**src/rtl/i2c_slave_pkg.sv**
```systemverilog
// Shared types and constants for the I2C target front end.
package i2c_slave_pkg;

   localparam int unsigned BYTE_W = 8;
   localparam int unsigned CNT_W  = 4;
   localparam int unsigned ADDR_W = 7;

   localparam logic [ADDR_W-1:0] DEFAULT_ADDRESS = 7'h42;

   // sda_oe levels: pulling low is an ACK, releasing reads as NACK
   localparam logic OE_ACK  = 1'b1;
   localparam logic OE_NACK = 1'b0;
   localparam logic BUS_ACK = 1'b0;

   localparam logic [BYTE_W-1:0] IDLE_BYTE = 8'hFF;
   localparam logic [CNT_W-1:0]  LAST_BIT  = CNT_W'(7);
   localparam logic [CNT_W-1:0]  BYTE_DONE = CNT_W'(8);

   typedef enum logic [2:0] {
      ST_IDLE,
      ST_ADDR,
      ST_ADDR_ACK,
      ST_WR_BYTE,
      ST_WR_ACK,
      ST_RD_BYTE,
      ST_RD_ACK,
      ST_WAIT_STOP
   } state_t;

   function automatic logic [CNT_W-1:0] cnt_inc(input logic [CNT_W-1:0] c);
      return CNT_W'(c + CNT_W'(1));
   endfunction

endpackage

```
**src/rtl/i2c_slave_sync_edge.sv**
```systemverilog
// Two-flop synchronizer for a pad input plus rise/fall detection on the synced value.
module i2c_slave_sync_edge #(
   parameter logic RST_VAL = 1'b1
) (
   input  logic clk,
   input  logic rst,
   input  logic raw_i,
   output logic sync_o,
   output logic rise_c,
   output logic fall_c
);

   logic meta_q;
   logic sync_q;
   logic prev_q;

   // Reset to the idle bus level so release from reset creates no edge
   always_ff @(posedge clk or posedge rst) begin
      if (rst) begin
         meta_q <= RST_VAL;
         sync_q <= RST_VAL;
         prev_q <= RST_VAL;
      end else begin
         meta_q <= raw_i;
         sync_q <= meta_q;
         prev_q <= sync_q;
      end
   end

   assign sync_o = sync_q;
   assign rise_c = sync_q & ~prev_q;
   assign fall_c = ~sync_q & prev_q;

endmodule

```
**src/rtl/i2c_slave.sv**
```systemverilog
// Byte-level I2C target: START/STOP detect, address match, byte shift in/out and ACK drive.
module i2c_slave
   import i2c_slave_pkg::*;
#(
   parameter logic [ADDR_W-1:0] ADDRESS = DEFAULT_ADDRESS
) (
   input  logic              clk,
   input  logic              rst,
   input  logic              scl_in,
   input  logic              sda_in,
   output logic              sda_oe,
   output logic              i2c_write,
   output logic              i2c_read,
   output logic [BYTE_W-1:0] i2c_write_data,
   output logic              i2c_write_valid,
   input  logic              i2c_write_ready,
   input  logic [BYTE_W-1:0] i2c_read_data,
   input  logic              i2c_read_valid,
   output logic              i2c_read_ready
);

   logic scl_s, scl_rise_c, scl_fall_c;
   logic sda_s, sda_rise_c, sda_fall_c;
   logic start_c, stop_c;
   logic [BYTE_W-1:0] load_byte_c;

   state_t            state_q, state_d;
   logic [CNT_W-1:0]  cnt_q, cnt_d;
   logic [BYTE_W-1:0] shift_q, shift_d;
   logic [BYTE_W-1:0] wdata_q, wdata_d;
   logic              sda_oe_q, sda_oe_d;
   logic              wr_pulse_q, wr_pulse_d;
   logic              rd_pulse_q, rd_pulse_d;
   logic              wvalid_q, wvalid_d;
   logic              rready_q, rready_d;
   logic              rw_q, rw_d;
   logic              acc_q, acc_d;
   logic              ph_q, ph_d;

   i2c_slave_sync_edge u_scl_sync (
      .clk    (clk),
      .rst    (rst),
      .raw_i  (scl_in),
      .sync_o (scl_s),
      .rise_c (scl_rise_c),
      .fall_c (scl_fall_c)
   );

   i2c_slave_sync_edge u_sda_sync (
      .clk    (clk),
      .rst    (rst),
      .raw_i  (sda_in),
      .sync_o (sda_s),
      .rise_c (sda_rise_c),
      .fall_c (sda_fall_c)
   );

   assign start_c     = sda_fall_c & scl_s;
   assign stop_c      = sda_rise_c & scl_s;
   assign load_byte_c = i2c_read_valid ? i2c_read_data : IDLE_BYTE;

   always_ff @(posedge clk or posedge rst) begin
      if (rst) begin
         state_q    <= ST_IDLE;
         cnt_q      <= '0;
         shift_q    <= '0;
         wdata_q    <= '0;
         sda_oe_q   <= OE_NACK;
         wr_pulse_q <= 1'b0;
         rd_pulse_q <= 1'b0;
         wvalid_q   <= 1'b0;
         rready_q   <= 1'b0;
         rw_q       <= 1'b0;
         acc_q      <= 1'b0;
         ph_q       <= 1'b0;
      end else begin
         state_q    <= state_d;
         cnt_q      <= cnt_d;
         shift_q    <= shift_d;
         wdata_q    <= wdata_d;
         sda_oe_q   <= sda_oe_d;
         wr_pulse_q <= wr_pulse_d;
         rd_pulse_q <= rd_pulse_d;
         wvalid_q   <= wvalid_d;
         rready_q   <= rready_d;
         rw_q       <= rw_d;
         acc_q      <= acc_d;
         ph_q       <= ph_d;
      end
   end

   // ph_q marks the second half of an ACK slot (ACK driven / master ACK seen)
   always_comb begin
      state_d    = state_q;
      cnt_d      = cnt_q;
      shift_d    = shift_q;
      wdata_d    = wdata_q;
      sda_oe_d   = sda_oe_q;
      wr_pulse_d = 1'b0;
      rd_pulse_d = 1'b0;
      wvalid_d   = wvalid_q;
      rready_d   = 1'b0;
      rw_d       = rw_q;
      acc_d      = acc_q;
      ph_d       = ph_q;

      if (wvalid_q && i2c_write_ready) begin
         wvalid_d = 1'b0;
         acc_d    = 1'b1;
      end

      if (start_c) begin
         state_d  = ST_ADDR;
         cnt_d    = '0;
         shift_d  = '0;
         sda_oe_d = OE_NACK;
         wvalid_d = 1'b0;
         acc_d    = 1'b0;
         ph_d     = 1'b0;
      end else if (stop_c) begin
         state_d  = ST_IDLE;
         cnt_d    = '0;
         sda_oe_d = OE_NACK;
         wvalid_d = 1'b0;
         acc_d    = 1'b0;
         ph_d     = 1'b0;
      end else begin
         unique case (state_q)
            ST_ADDR: begin
               if (scl_rise_c) begin
                  shift_d = {shift_q[BYTE_W-2:0], sda_s};
                  cnt_d   = cnt_inc(cnt_q);
                  if (cnt_q == LAST_BIT) begin
                     cnt_d = '0;
                     ph_d  = 1'b0;
                     if (shift_q[ADDR_W-1:0] == ADDRESS) begin
                        rw_d       = sda_s;
                        wr_pulse_d = ~sda_s;
                        rd_pulse_d = sda_s;
                        state_d    = ST_ADDR_ACK;
                     end else begin
                        state_d = ST_WAIT_STOP;
                     end
                  end
               end
            end

            ST_ADDR_ACK: begin
               if (scl_fall_c) begin
                  if (!ph_q) begin
                     sda_oe_d = OE_ACK;
                     ph_d     = 1'b1;
                  end else begin
                     ph_d  = 1'b0;
                     cnt_d = '0;
                     if (rw_q) begin
                        shift_d  = load_byte_c;
                        rready_d = i2c_read_valid;
                        sda_oe_d = ~load_byte_c[BYTE_W-1];
                        state_d  = ST_RD_BYTE;
                     end else begin
                        sda_oe_d = OE_NACK;
                        state_d  = ST_WR_BYTE;
                     end
                  end
               end
            end

            ST_WR_BYTE: begin
               if (scl_rise_c) begin
                  shift_d = {shift_q[BYTE_W-2:0], sda_s};
                  cnt_d   = cnt_inc(cnt_q);
                  if (cnt_q == LAST_BIT) begin
                     cnt_d    = '0;
                     wdata_d  = {shift_q[BYTE_W-2:0], sda_s};
                     wvalid_d = 1'b1;
                     acc_d    = 1'b0;
                     ph_d     = 1'b0;
                     state_d  = ST_WR_ACK;
                  end
               end
            end

            // An unaccepted byte is dropped and NACKed; the rest of the transfer is ignored
            ST_WR_ACK: begin
               if (scl_fall_c) begin
                  if (!ph_q) begin
                     if (acc_q || (wvalid_q && i2c_write_ready)) begin
                        sda_oe_d = OE_ACK;
                        ph_d     = 1'b1;
                     end else begin
                        wvalid_d = 1'b0;
                        sda_oe_d = OE_NACK;
                        state_d  = ST_WAIT_STOP;
                     end
                  end else begin
                     sda_oe_d = OE_NACK;
                     ph_d     = 1'b0;
                     cnt_d    = '0;
                     state_d  = ST_WR_BYTE;
                  end
               end
            end

            ST_RD_BYTE: begin
               if (scl_rise_c) begin
                  cnt_d = cnt_inc(cnt_q);
               end else if (scl_fall_c) begin
                  if (cnt_q == BYTE_DONE) begin
                     sda_oe_d = OE_NACK;
                     cnt_d    = '0;
                     ph_d     = 1'b0;
                     state_d  = ST_RD_ACK;
                  end else begin
                     shift_d  = {shift_q[BYTE_W-2:0], 1'b0};
                     sda_oe_d = ~shift_q[BYTE_W-2];
                  end
               end
            end

            ST_RD_ACK: begin
               if (scl_rise_c && !ph_q) begin
                  if (sda_s == BUS_ACK) begin
                     ph_d = 1'b1;
                  end else begin
                     state_d = ST_WAIT_STOP;
                  end
               end else if (scl_fall_c && ph_q) begin
                  shift_d  = load_byte_c;
                  rready_d = i2c_read_valid;
                  sda_oe_d = ~load_byte_c[BYTE_W-1];
                  ph_d     = 1'b0;
                  cnt_d    = '0;
                  state_d  = ST_RD_BYTE;
               end
            end

            default: begin
               state_d = state_q;
            end
         endcase
      end
   end

   assign sda_oe          = sda_oe_q;
   assign i2c_write       = wr_pulse_q;
   assign i2c_read        = rd_pulse_q;
   assign i2c_write_data  = wdata_q;
   assign i2c_write_valid = wvalid_q;
   assign i2c_read_ready  = rready_q;

endmodule

```
**config.mk**
```make
export PLATFORM = asap7
export DESIGN_NAME = i2c_slave
export DESIGN_NICKNAME = d
export VERILOG_FILES = /design/src/rtl/i2c_slave_pkg.sv /design/src/rtl/i2c_slave_sync_edge.sv /design/src/rtl/i2c_slave.sv
export SDC_FILE = /design/constraint.sdc
export NUM_CORES = 1
export LEC_CHECK = 0
export ABC_AREA = 0
export ABC_CLOCK_PERIOD_IN_PS = 700
export BUFFER_PORTS_ARGS = -buffer_cell BUFx2_ASAP7_75t_R
export CAP_MARGIN = 15
export CELL_PAD_IN_SITES_DETAIL_PLACEMENT = 1
export CELL_PAD_IN_SITES_GLOBAL_PLACEMENT = 2
export CORE_UTILIZATION = 42
export CORNER = TC
export DETAILED_ROUTE_END_ITERATION = 16
export PLACE_DENSITY = 0.91
export SKIP_LAST_GASP = 1
export SYNTH_ARGS = -nofsm -noshare
export SYNTH_HDL_FRONTEND = slang
export SYNTH_SLANG_ARGS = --single-unit
```
**constraint.sdc**
```tcl
# times in ps, capacitances in fF
create_clock -name clk -period 700 [get_ports clk]
set_input_delay 35 -clock clk [delete_from_list [all_inputs] [get_ports clk]]
set_output_delay 35 -clock clk [all_outputs]
set_load 5 [all_outputs]
```
==> results.tsv, run 1 <==
metric	value	unit
outcome	finished, final reports clean	
dp_hpwl	558	um
avgViaCountPerCell	6.58	
hold_class	in2reg	
grt_max_degree	37	
ir_drop	1.51	mV
die_h	11.0	um
use_m4	0.0182	
setup_viol	0	
seq_area_frac_synth	0.404	
htree_levels	2	
slowest_stage	DFFASRHQNx1	
numPortBuffers	26	
start_util	0.439	
core_area	77.0	um^2
synth_area	33.8	um^2
grt_pass1_vias	2361	
wire_per_inst	1.88	um
power_leakage	27.2	nW
synth_cell_types	30	
crit_path_max_incr_delay	126	ps
max_freq	2810	MHz
ys.flop_type	DFFASRHQNx1	
cts.sink_count	36	
critPathTopFamily	flip-flops	
diodes	0	
cts_buffer_depth	2	
ys_warn_count	1	
rsz0062_at_grt	no	
numCtsBuffers	5	
cts_root_buffer	BUFx2	
synthCells	258	
drc	0	
die-area	120	um^2
worst_ep_arrival_time	391	ps
grt_util_m3	0.148	
final_nets	335	
required	736	ps
end_kind	register	
use_m2	0.180	
place_ws	350	ps
drive_gt1_frac	0.289	
ant_nets	0	
avgSynthCellArea	0.131	um^2
final.setup.tns	0	ps
clock_latency	54	ps
cts_tree	done	
power_density	6430	nW/um^2
io_pins	27	
fin_skew	4.74	ps
maxCapViolations	0	
final_cell_mix	DFFASRHQNx1 (36), TIEHIx1 (36), BUFx2 (36)	
finalCoreUtilization	0.513	
first_pass_iters	4	
via_count	2538	
slew_violations	0	
wl	724	um
worst_slew_pin_slew	155	ps
rows	32	
busiest_layer	M2	
multi_input_area	17.4	um^2
post_cts_resized	0	
regArea	13.6	um^2
start_kind	register	
gr-total-overflow	0	
fillCellCount	581	
post-route-period-util	0.508	
die-width	11.0	um
track_usage	0.0748	
max_slew_margin	0.516	
period_needed	356	ps
gp_congestion	0.563	
async_flop_share	1.00	
finalHoldViolations	0	
drtIter0Drc	66	
fin_ws	344	ps
synth_seq_cells	36	
area_growth	16.8	%
whs	6.85	ps
crit_chain	INVx2 -> OA211x2 -> AOI211x1 -> AND4x1 -> NOR2x1 -> AOI21x1	
clk_pin_slew	36	ps
crit_type	reg2reg	
worstPathBufferInverterCount	1	
grt_pass1_wl	1170	um
critPathMaxFanout	18	
==> final timing paths <==
check,from,to,slack (ps),cells after the start
worst max-delay path,state_q[0],shift_q[0],344,6
max in group asynchronous,rst,u_sda_sync.meta_q,621,3
worst min register to register,u_sda_sync.meta_q,u_sda_sync.sync_o,46,1
worst min-delay path,i2c_read_valid,i2c_read_ready,7,2
worst max register to register,state_q[0],shift_q[0],344,6
min in group asynchronous,rst,i2c_write_data[4],11,3
==> repair_timing <==
item	4_1_cts	5_1_grt
hold endpoints to repair	3	0
hold buffers	5	0
setup buffers	0	0
setup endpoints to repair	0	0
==> flip-flops by register name, indices dropped and copies added (netlist names), 3 cells and up <==
name,cells
cnt_q,4
i2c_write_data,8
shift_q,7
state_q,3
==> Yosys cell counts (2+ instances only) <==
master / number / area share
AOI211x1: 9 / 0.047
OR4x1: 8 / 0.024
AND2x2: 18 / 0.047
NAND2x1: 21 / 0.054
AO21x1: 20 / 0.052
INVx1: 35 / 0.045
AO22x1: 2 / 0.0078
AOI21x1: 4 / 0.014
OR3x1: 5 / 0.013
AND4x1: 8 / 0.024
AO32x1: 9 / 0.031
NOR2x1: 12 / 0.031
OA211x2: 6 / 0.021
BUFx4f: 2 / 0.0069
DFFASRHQNx1: 36 / 0.40
BUFx3: 4 / 0.010
OAI21x1: 3 / 0.010
AND5x1: 3 / 0.010
INVx2: 4 / 0.0069
AND3x1: 18 / 0.047
OR2x2: 4 / 0.010
BUFx2: 5 / 0.011
OA21x2: 15 / 0.045
==> logic make-up (layout without fill, tap and decap cells) <==
logic type | count (synthesis) | count (layout) | synth area share
other | 1 | 36 | 0.00129
and+or+nand+nor | 98 | 98 | 0.265
AOI/OAI and AO/OA | 71 | 71 | 0.240
DFF | 36 | 36 | 0.404
buffers and inverters | 50 | 79 | 0.0803
xor gates and xnor gates | 2 | 2 | 0.00950
==> through the flow <==
stage	total power [mW]	instances	instance area (um^2)
floorplan	0.199	293	35.3
global placement	0.210	373	38.2
detailed placement	0.212	373	38.2
CTS	0.254	386	39.5
global route	0.264	386	39.5
finish	0.253	386	39.5
==> layout make-up <==
type                            count  area share
Tie cell                           36      0.0399
Clock buffer                        7      0.0196
Multi-Input combinational cell    171       0.441
Clock inverter                      1     0.00259
Inverter                           39      0.0447
Sequential cell                    36       0.346
Timing Repair Buffer               32      0.0595
Tap cell                           64      0.0473
==> report_power, final <==
group / switching, mW / leakage [nW] / internal, mW / total (mW)
clock: 0.0218 / 1.08 / 0.0201 / 0.0420
combinational: 0.0649 / 20.4 / 0.0588 / 0.124
sequential: 0.0270 / 5.70 / 0.0609 / 0.0879
total: 0.114 / 27.2 / 0.140 / 0.253
==> layer usage <==
layer,vias to the layer above,wire (um)
M4,17,48
M2,1413,309
M5,0,15
M7,-,0
M6,0,0
M1,988,-
M3,120,350
Note: power is estimated with default switching activity, not from simulation.
==> run 2: changes to the inputs <==
ABC_CLOCK_PERIOD_IN_PS = 370   (was 700)
CORE_UTILIZATION = 39   (was 42)
PLACE_DENSITY = 0.86   (was 0.91)
clock period = 370 ps   (was 700 ps; I/O delays follow)
==> results.tsv, run 2 (synthesized netlist as in run 1, its figures left out) <==
metric	value	unit
final_cell_mix	BUFx2 (40), DFFASRHQNx1 (36), TIEHIx1 (36)	
largest_register_ff_count	8	
ir_drop	3.15	mV
grt_pass1_vias	2495	
switching_share	0.447	
reg2regPathDepth	7	
end_kind	register	
numPortBuffers	26	
clk_pin_slew	39	ps
cts_setup_buffers	0	
wl	743	um
final_common_cell	BUFx2	
numCtsBuffers	5	
fin_cells	398	
cts_buffer_depth	2	
gr-total-overflow	0	
rows	34	
worst_ep_arrival_time	353	ps
diodes	0	
fin_skew	5.64	ps
finalHoldViolations	2	
finalCoreUtilization	0.474	
p_int	0.269	mW
p_sw	0.218	mW
postPlaceCellArea	38.7	um^2
max_slew_margin	0.454	
gp_congestion	0.620	
comb_power_share	0.537	
start_kind	register	
final_nets	343	
post-route-period-util	0.853	
core_area	84.8	um^2
rsz0062_at_grt	no	
die-width	11.3	um
start_util	0.399	
critPathTopFamily	flip-flops	
power_density	12100	nW/um^2
cts.sink_count	36	
outcome	finished, violations left	
crit_path_max_incr_delay	102	ps
stdcell_area	40.2	um^2
violations	hold timing	
via_count	2627	
die-area	128	um^2
slowest_stage	DFFASRHQNx1	
clkPwrFrac	0.165	
clock_latency	55	ps
worst_slew_pin_slew	175	ps
setup_viol	0	
slew_violations	0	
rr_startpoint	state_q[1]	
first_pass_iters	4	
p_seq_frac	0.298	
max_freq	3170	MHz
critPathMaxFanout	10	
place_inst	381	
drive_gt1_frac	0.306	
cts_root_buffer	BUFx2	
track_usage	0.0765	
required	407	ps
crit_type	reg2reg	
ff2ff_setup_slack	54	ps
wire_per_inst	1.87	um
io_pins	27	
hold_class	in2async	
crit_chain	BUFx3 -> NAND2x1 -> INVx1 -> AOI211x1 -> AND4x1 -> NOR2x1 -> AOI21x1	
drtIter0Drc	51	
dp_hpwl	568	um
area_growth	19.0	%
power_leakage	27.9	nW
ant_nets	0	
grt_pass1_wl	1240	um
final.setup.tns	0	ps
fillCellCount	588	
reg2reg_to	shift_q[0]	
worstPathBufferInverterCount	2	
maxCapViolations	0	
whs	-1.05	ps
cts_tree	done	
htree_levels	2	
avgViaCountPerCell	6.60	
grt_max_degree	20	
period_needed	316	ps
drc	0	
die_h	11.3	um
post_cts_resized	0	
run 2: cell types whose count changed in the layout (fill, tap and decap cells not counted):
cell   delta
BUFx2     +4
BUFx3     +4
run 2: repair_timing:
action / 4_1_cts / 5_1_grt
setup endpoints to repair: 0 / 0
hold buffers: 9 / 0
endpoints found under the hold margin: 4 / 0
run 2: cell type report:
type	count	area, um^2	area share
multi-input combinational	171	17.4	0.432
sequential	36	13.6	0.339
timing repair buffer	40	2.99	0.0743
tap	68	1.98	0.0493
inverter	39	1.76	0.0439
tie	36	1.57	0.0392
clock buffer	7	0.773	0.0192
clock inverter	1	0.102	0.00254
run 2: per-layer routing:
metal	wire length (um)	global-route usage	part of all wire
M2	291	0.188	0.39
M3	356	0.148	0.48
M4	80	0.0212	0.11
M5	14	0.0173	0.019
M6	0	0	0
M7	0	0	0
run 2: worst max-delay path by stage:
stage	start	endpoint	depth (start not counted)
3_5_place_dp	state_q[1]	shift_q[0]	7
5_1_grt	state_q[1]	shift_q[0]	7
4_1_cts	state_q[1]	shift_q[0]	7
3_3_place_gp	state_q[1]	state_q[1]	6
6_report	state_q[1]	shift_q[0]	7
2_1_floorplan	cnt_q[0]	i2c_write_data[1]	6
run 2: per-stage QoR:
step	hold slack [ps]	worst slack (ps)	power (mW)
final	-1.05	54.3	0.486
after global routing	0.0767	43.5	0.508
after CTS	0.929	57.3	0.486
after detailed placement	24.2	59.3	0.405
after global placement	24.0	64.6	0.405
after floorplan	8.12	88.6	0.377
run 2: power groups by stage:
| stage | Combinational [mW] | Clock, mW | Sequential (mW) |
|---|---|---|---|
| after floorplan | 0.239 | 0 | 0.139 |
| after global placement | 0.257 | 0 | 0.148 |
| after detailed placement | 0.257 | 0 | 0.148 |
| after CTS | 0.259 | 0.0810 | 0.145 |
| after global routing | 0.275 | 0.0857 | 0.147 |
| final | 0.261 | 0.0800 | 0.145 |
==> run 3: changes to the inputs <==
ABC_CLOCK_PERIOD_IN_PS = 270   (was 370)
CORE_UTILIZATION = 35   (was 39)
PLACE_DENSITY = 0.82   (was 0.86)
SLEW_MARGIN = 0   (was not set)
TNS_END_PERCENT = 5   (was not set)
clock period = 270 ps   (was 370 ps; I/O delays follow)
==> results.tsv, run 3 (synthesized netlist as in run 1, its figures left out) <==
metric	value	unit
violations	setup timing	
rsz0062_at_grt	yes	
cts_tree	done	
reg2regPathDepth	6	
power	0.790	mW
period_needed	285	ps
maxCapViolations	0	
p_sw	0.337	mW
final.setup.tns	-112	ps
power_leakage	36.4	nW
final_common_cell	BUFx3	
core_area	95.0	um^2
stdcell_area	45.6	um^2
via_count	2904	
dp_hpwl	638	um
first_pass_iters	4	
area_growth	35.0	%
io_pins	27	
max_slew_margin	0.764	
wl	882	um
whs	3.65	ps
die-width	11.8	um
p_int	0.452	mW
hold_start	scl_in	
gp_congestion	0.631	
hold_depth	4	
power_density	17300	nW/um^2
diodes	0	
fin_cells	456	
post-route-period-util	1.05	
place_ws	-12.6	ps
slew_violations	0	
clk_pin_slew	37	ps
clock_latency	55	ps
worst_ep_arrival_time	338	ps
grt_pass1_vias	2678	
rows	36	
grt_max_degree	37	
ant_nets	0	
postPlaceCellArea	42.5	um^2
outcome	finished, violations left	
p_seq_frac	0.225	
gr-total-overflow	0	
final_nets	397	
multi_input_area	17.8	um^2
start_kind	register	
track_usage	0.0765	
finalCoreUtilization	0.480	
required	323	ps
cts.sink_count	36	
start_util	0.356	
rr_startpoint	cnt_q[2]	
grt_pass1_wl	1360	um
drc	0	
end_kind	register	
die-area	140	um^2
ff2ff_setup_slack	-15	ps
wire_per_inst	1.93	um
hold_class	in2reg	
comb_power_share	0.653	
fin_skew	6.12	ps
fillCellCount	681	
fin_ws	-14.5	ps
avgViaCountPerCell	6.37	
finalHoldViolations	0	
worst_slew_pin_slew	75.5	ps
largest_register_ff_count	8	
place_inst	423	
final_cell_mix	BUFx3 (46), BUFx2 (44), DFFASRHQNx1 (36), TIEHIx1 (36), INVx1 (34)	
cts_buffer_depth	2	
regArea	13.6	um^2
holdPathEnd	u_scl_sync.meta_q	
drive_gt1_frac	0.419	
numPortBuffers	26	
critPathMaxFanout	5	
die_h	11.8	um
ir_drop	4.21	mV
htree_levels	2	
numCtsBuffers	5	
switching_share	0.427	
cts_root_buffer	BUFx2	
max_freq	3510	MHz
drtIter0Drc	47	
reg2reg_to	state_q[1]	
setup_viol	23	
crit_type	reg2reg	
clkPwrFrac	0.122	
==> run 3: cell count changes in the layout (fill, tap and decap cells not counted), sizes merged <==
cell / before / now
BUF: 47 / 99
INV: 40 / 41
NOR2: 13 / 14
==> run 3: layer usage <==
layer	routed length [um]	track usage
M7	0	0
M6	0	0
M5	14	0.0160
M4	76	0.0154
M3	431	0.155
M2	359	0.186
==> run 3: timing repair <==
item	in CTS	in global routing
hold buffers	12	0
setup buffers	3	7
pin swaps	3	0
gates cloned	1	2
endpoints found under the setup margin	23	23
resized for setup	4	7
endpoints found under the hold margin	41	0
==> run 3: power groups by stage <==
stage | combinational, mW | clock, mW | sequential (mW)
finish | 0.515 | 0.0963 | 0.178
global placement | 0.458 | 0 | 0.181
detailed placement | 0.462 | 0 | 0.183
floorplan | 0.327 | 0 | 0.190
global route | 0.533 | 0.104 | 0.180
CTS | 0.481 | 0.0987 | 0.178
==> run 3: worst max-delay path by stage <==
stage                from          to  slack [ps]  depth (start not counted)
2_1_floorplan    cnt_q[0]  state_q[1]          -1                          6
3_3_place_gp     cnt_q[0]  state_q[1]          -9                          6
3_5_place_dp     cnt_q[0]  state_q[1]         -13                          6
4_1_cts          cnt_q[1]  state_q[1]         -11                          6
5_1_grt        state_q[0]  shift_q[3]         -16                          7
6_report         cnt_q[2]  state_q[1]         -15                          6
==> run 3: layout make-up <==
type                    count  area share
clock buffers               6      0.0125
flip-flops and latches     36       0.299
inverters                  39      0.0393
tie cells                  36      0.0345
repair buffers             93       0.176
multi-input cells         172       0.389
well taps                  72      0.0460
clock inverters             2     0.00352
==> run 3: worst max-delay path, stage by stage (launching register included) <==
cell and delay [ps]:
DFFASRHQNx1 78, OR3x1 35, OR4x1 38, AO32x1 35
AO21x2 34, AO21x1 29, AO32x1 33
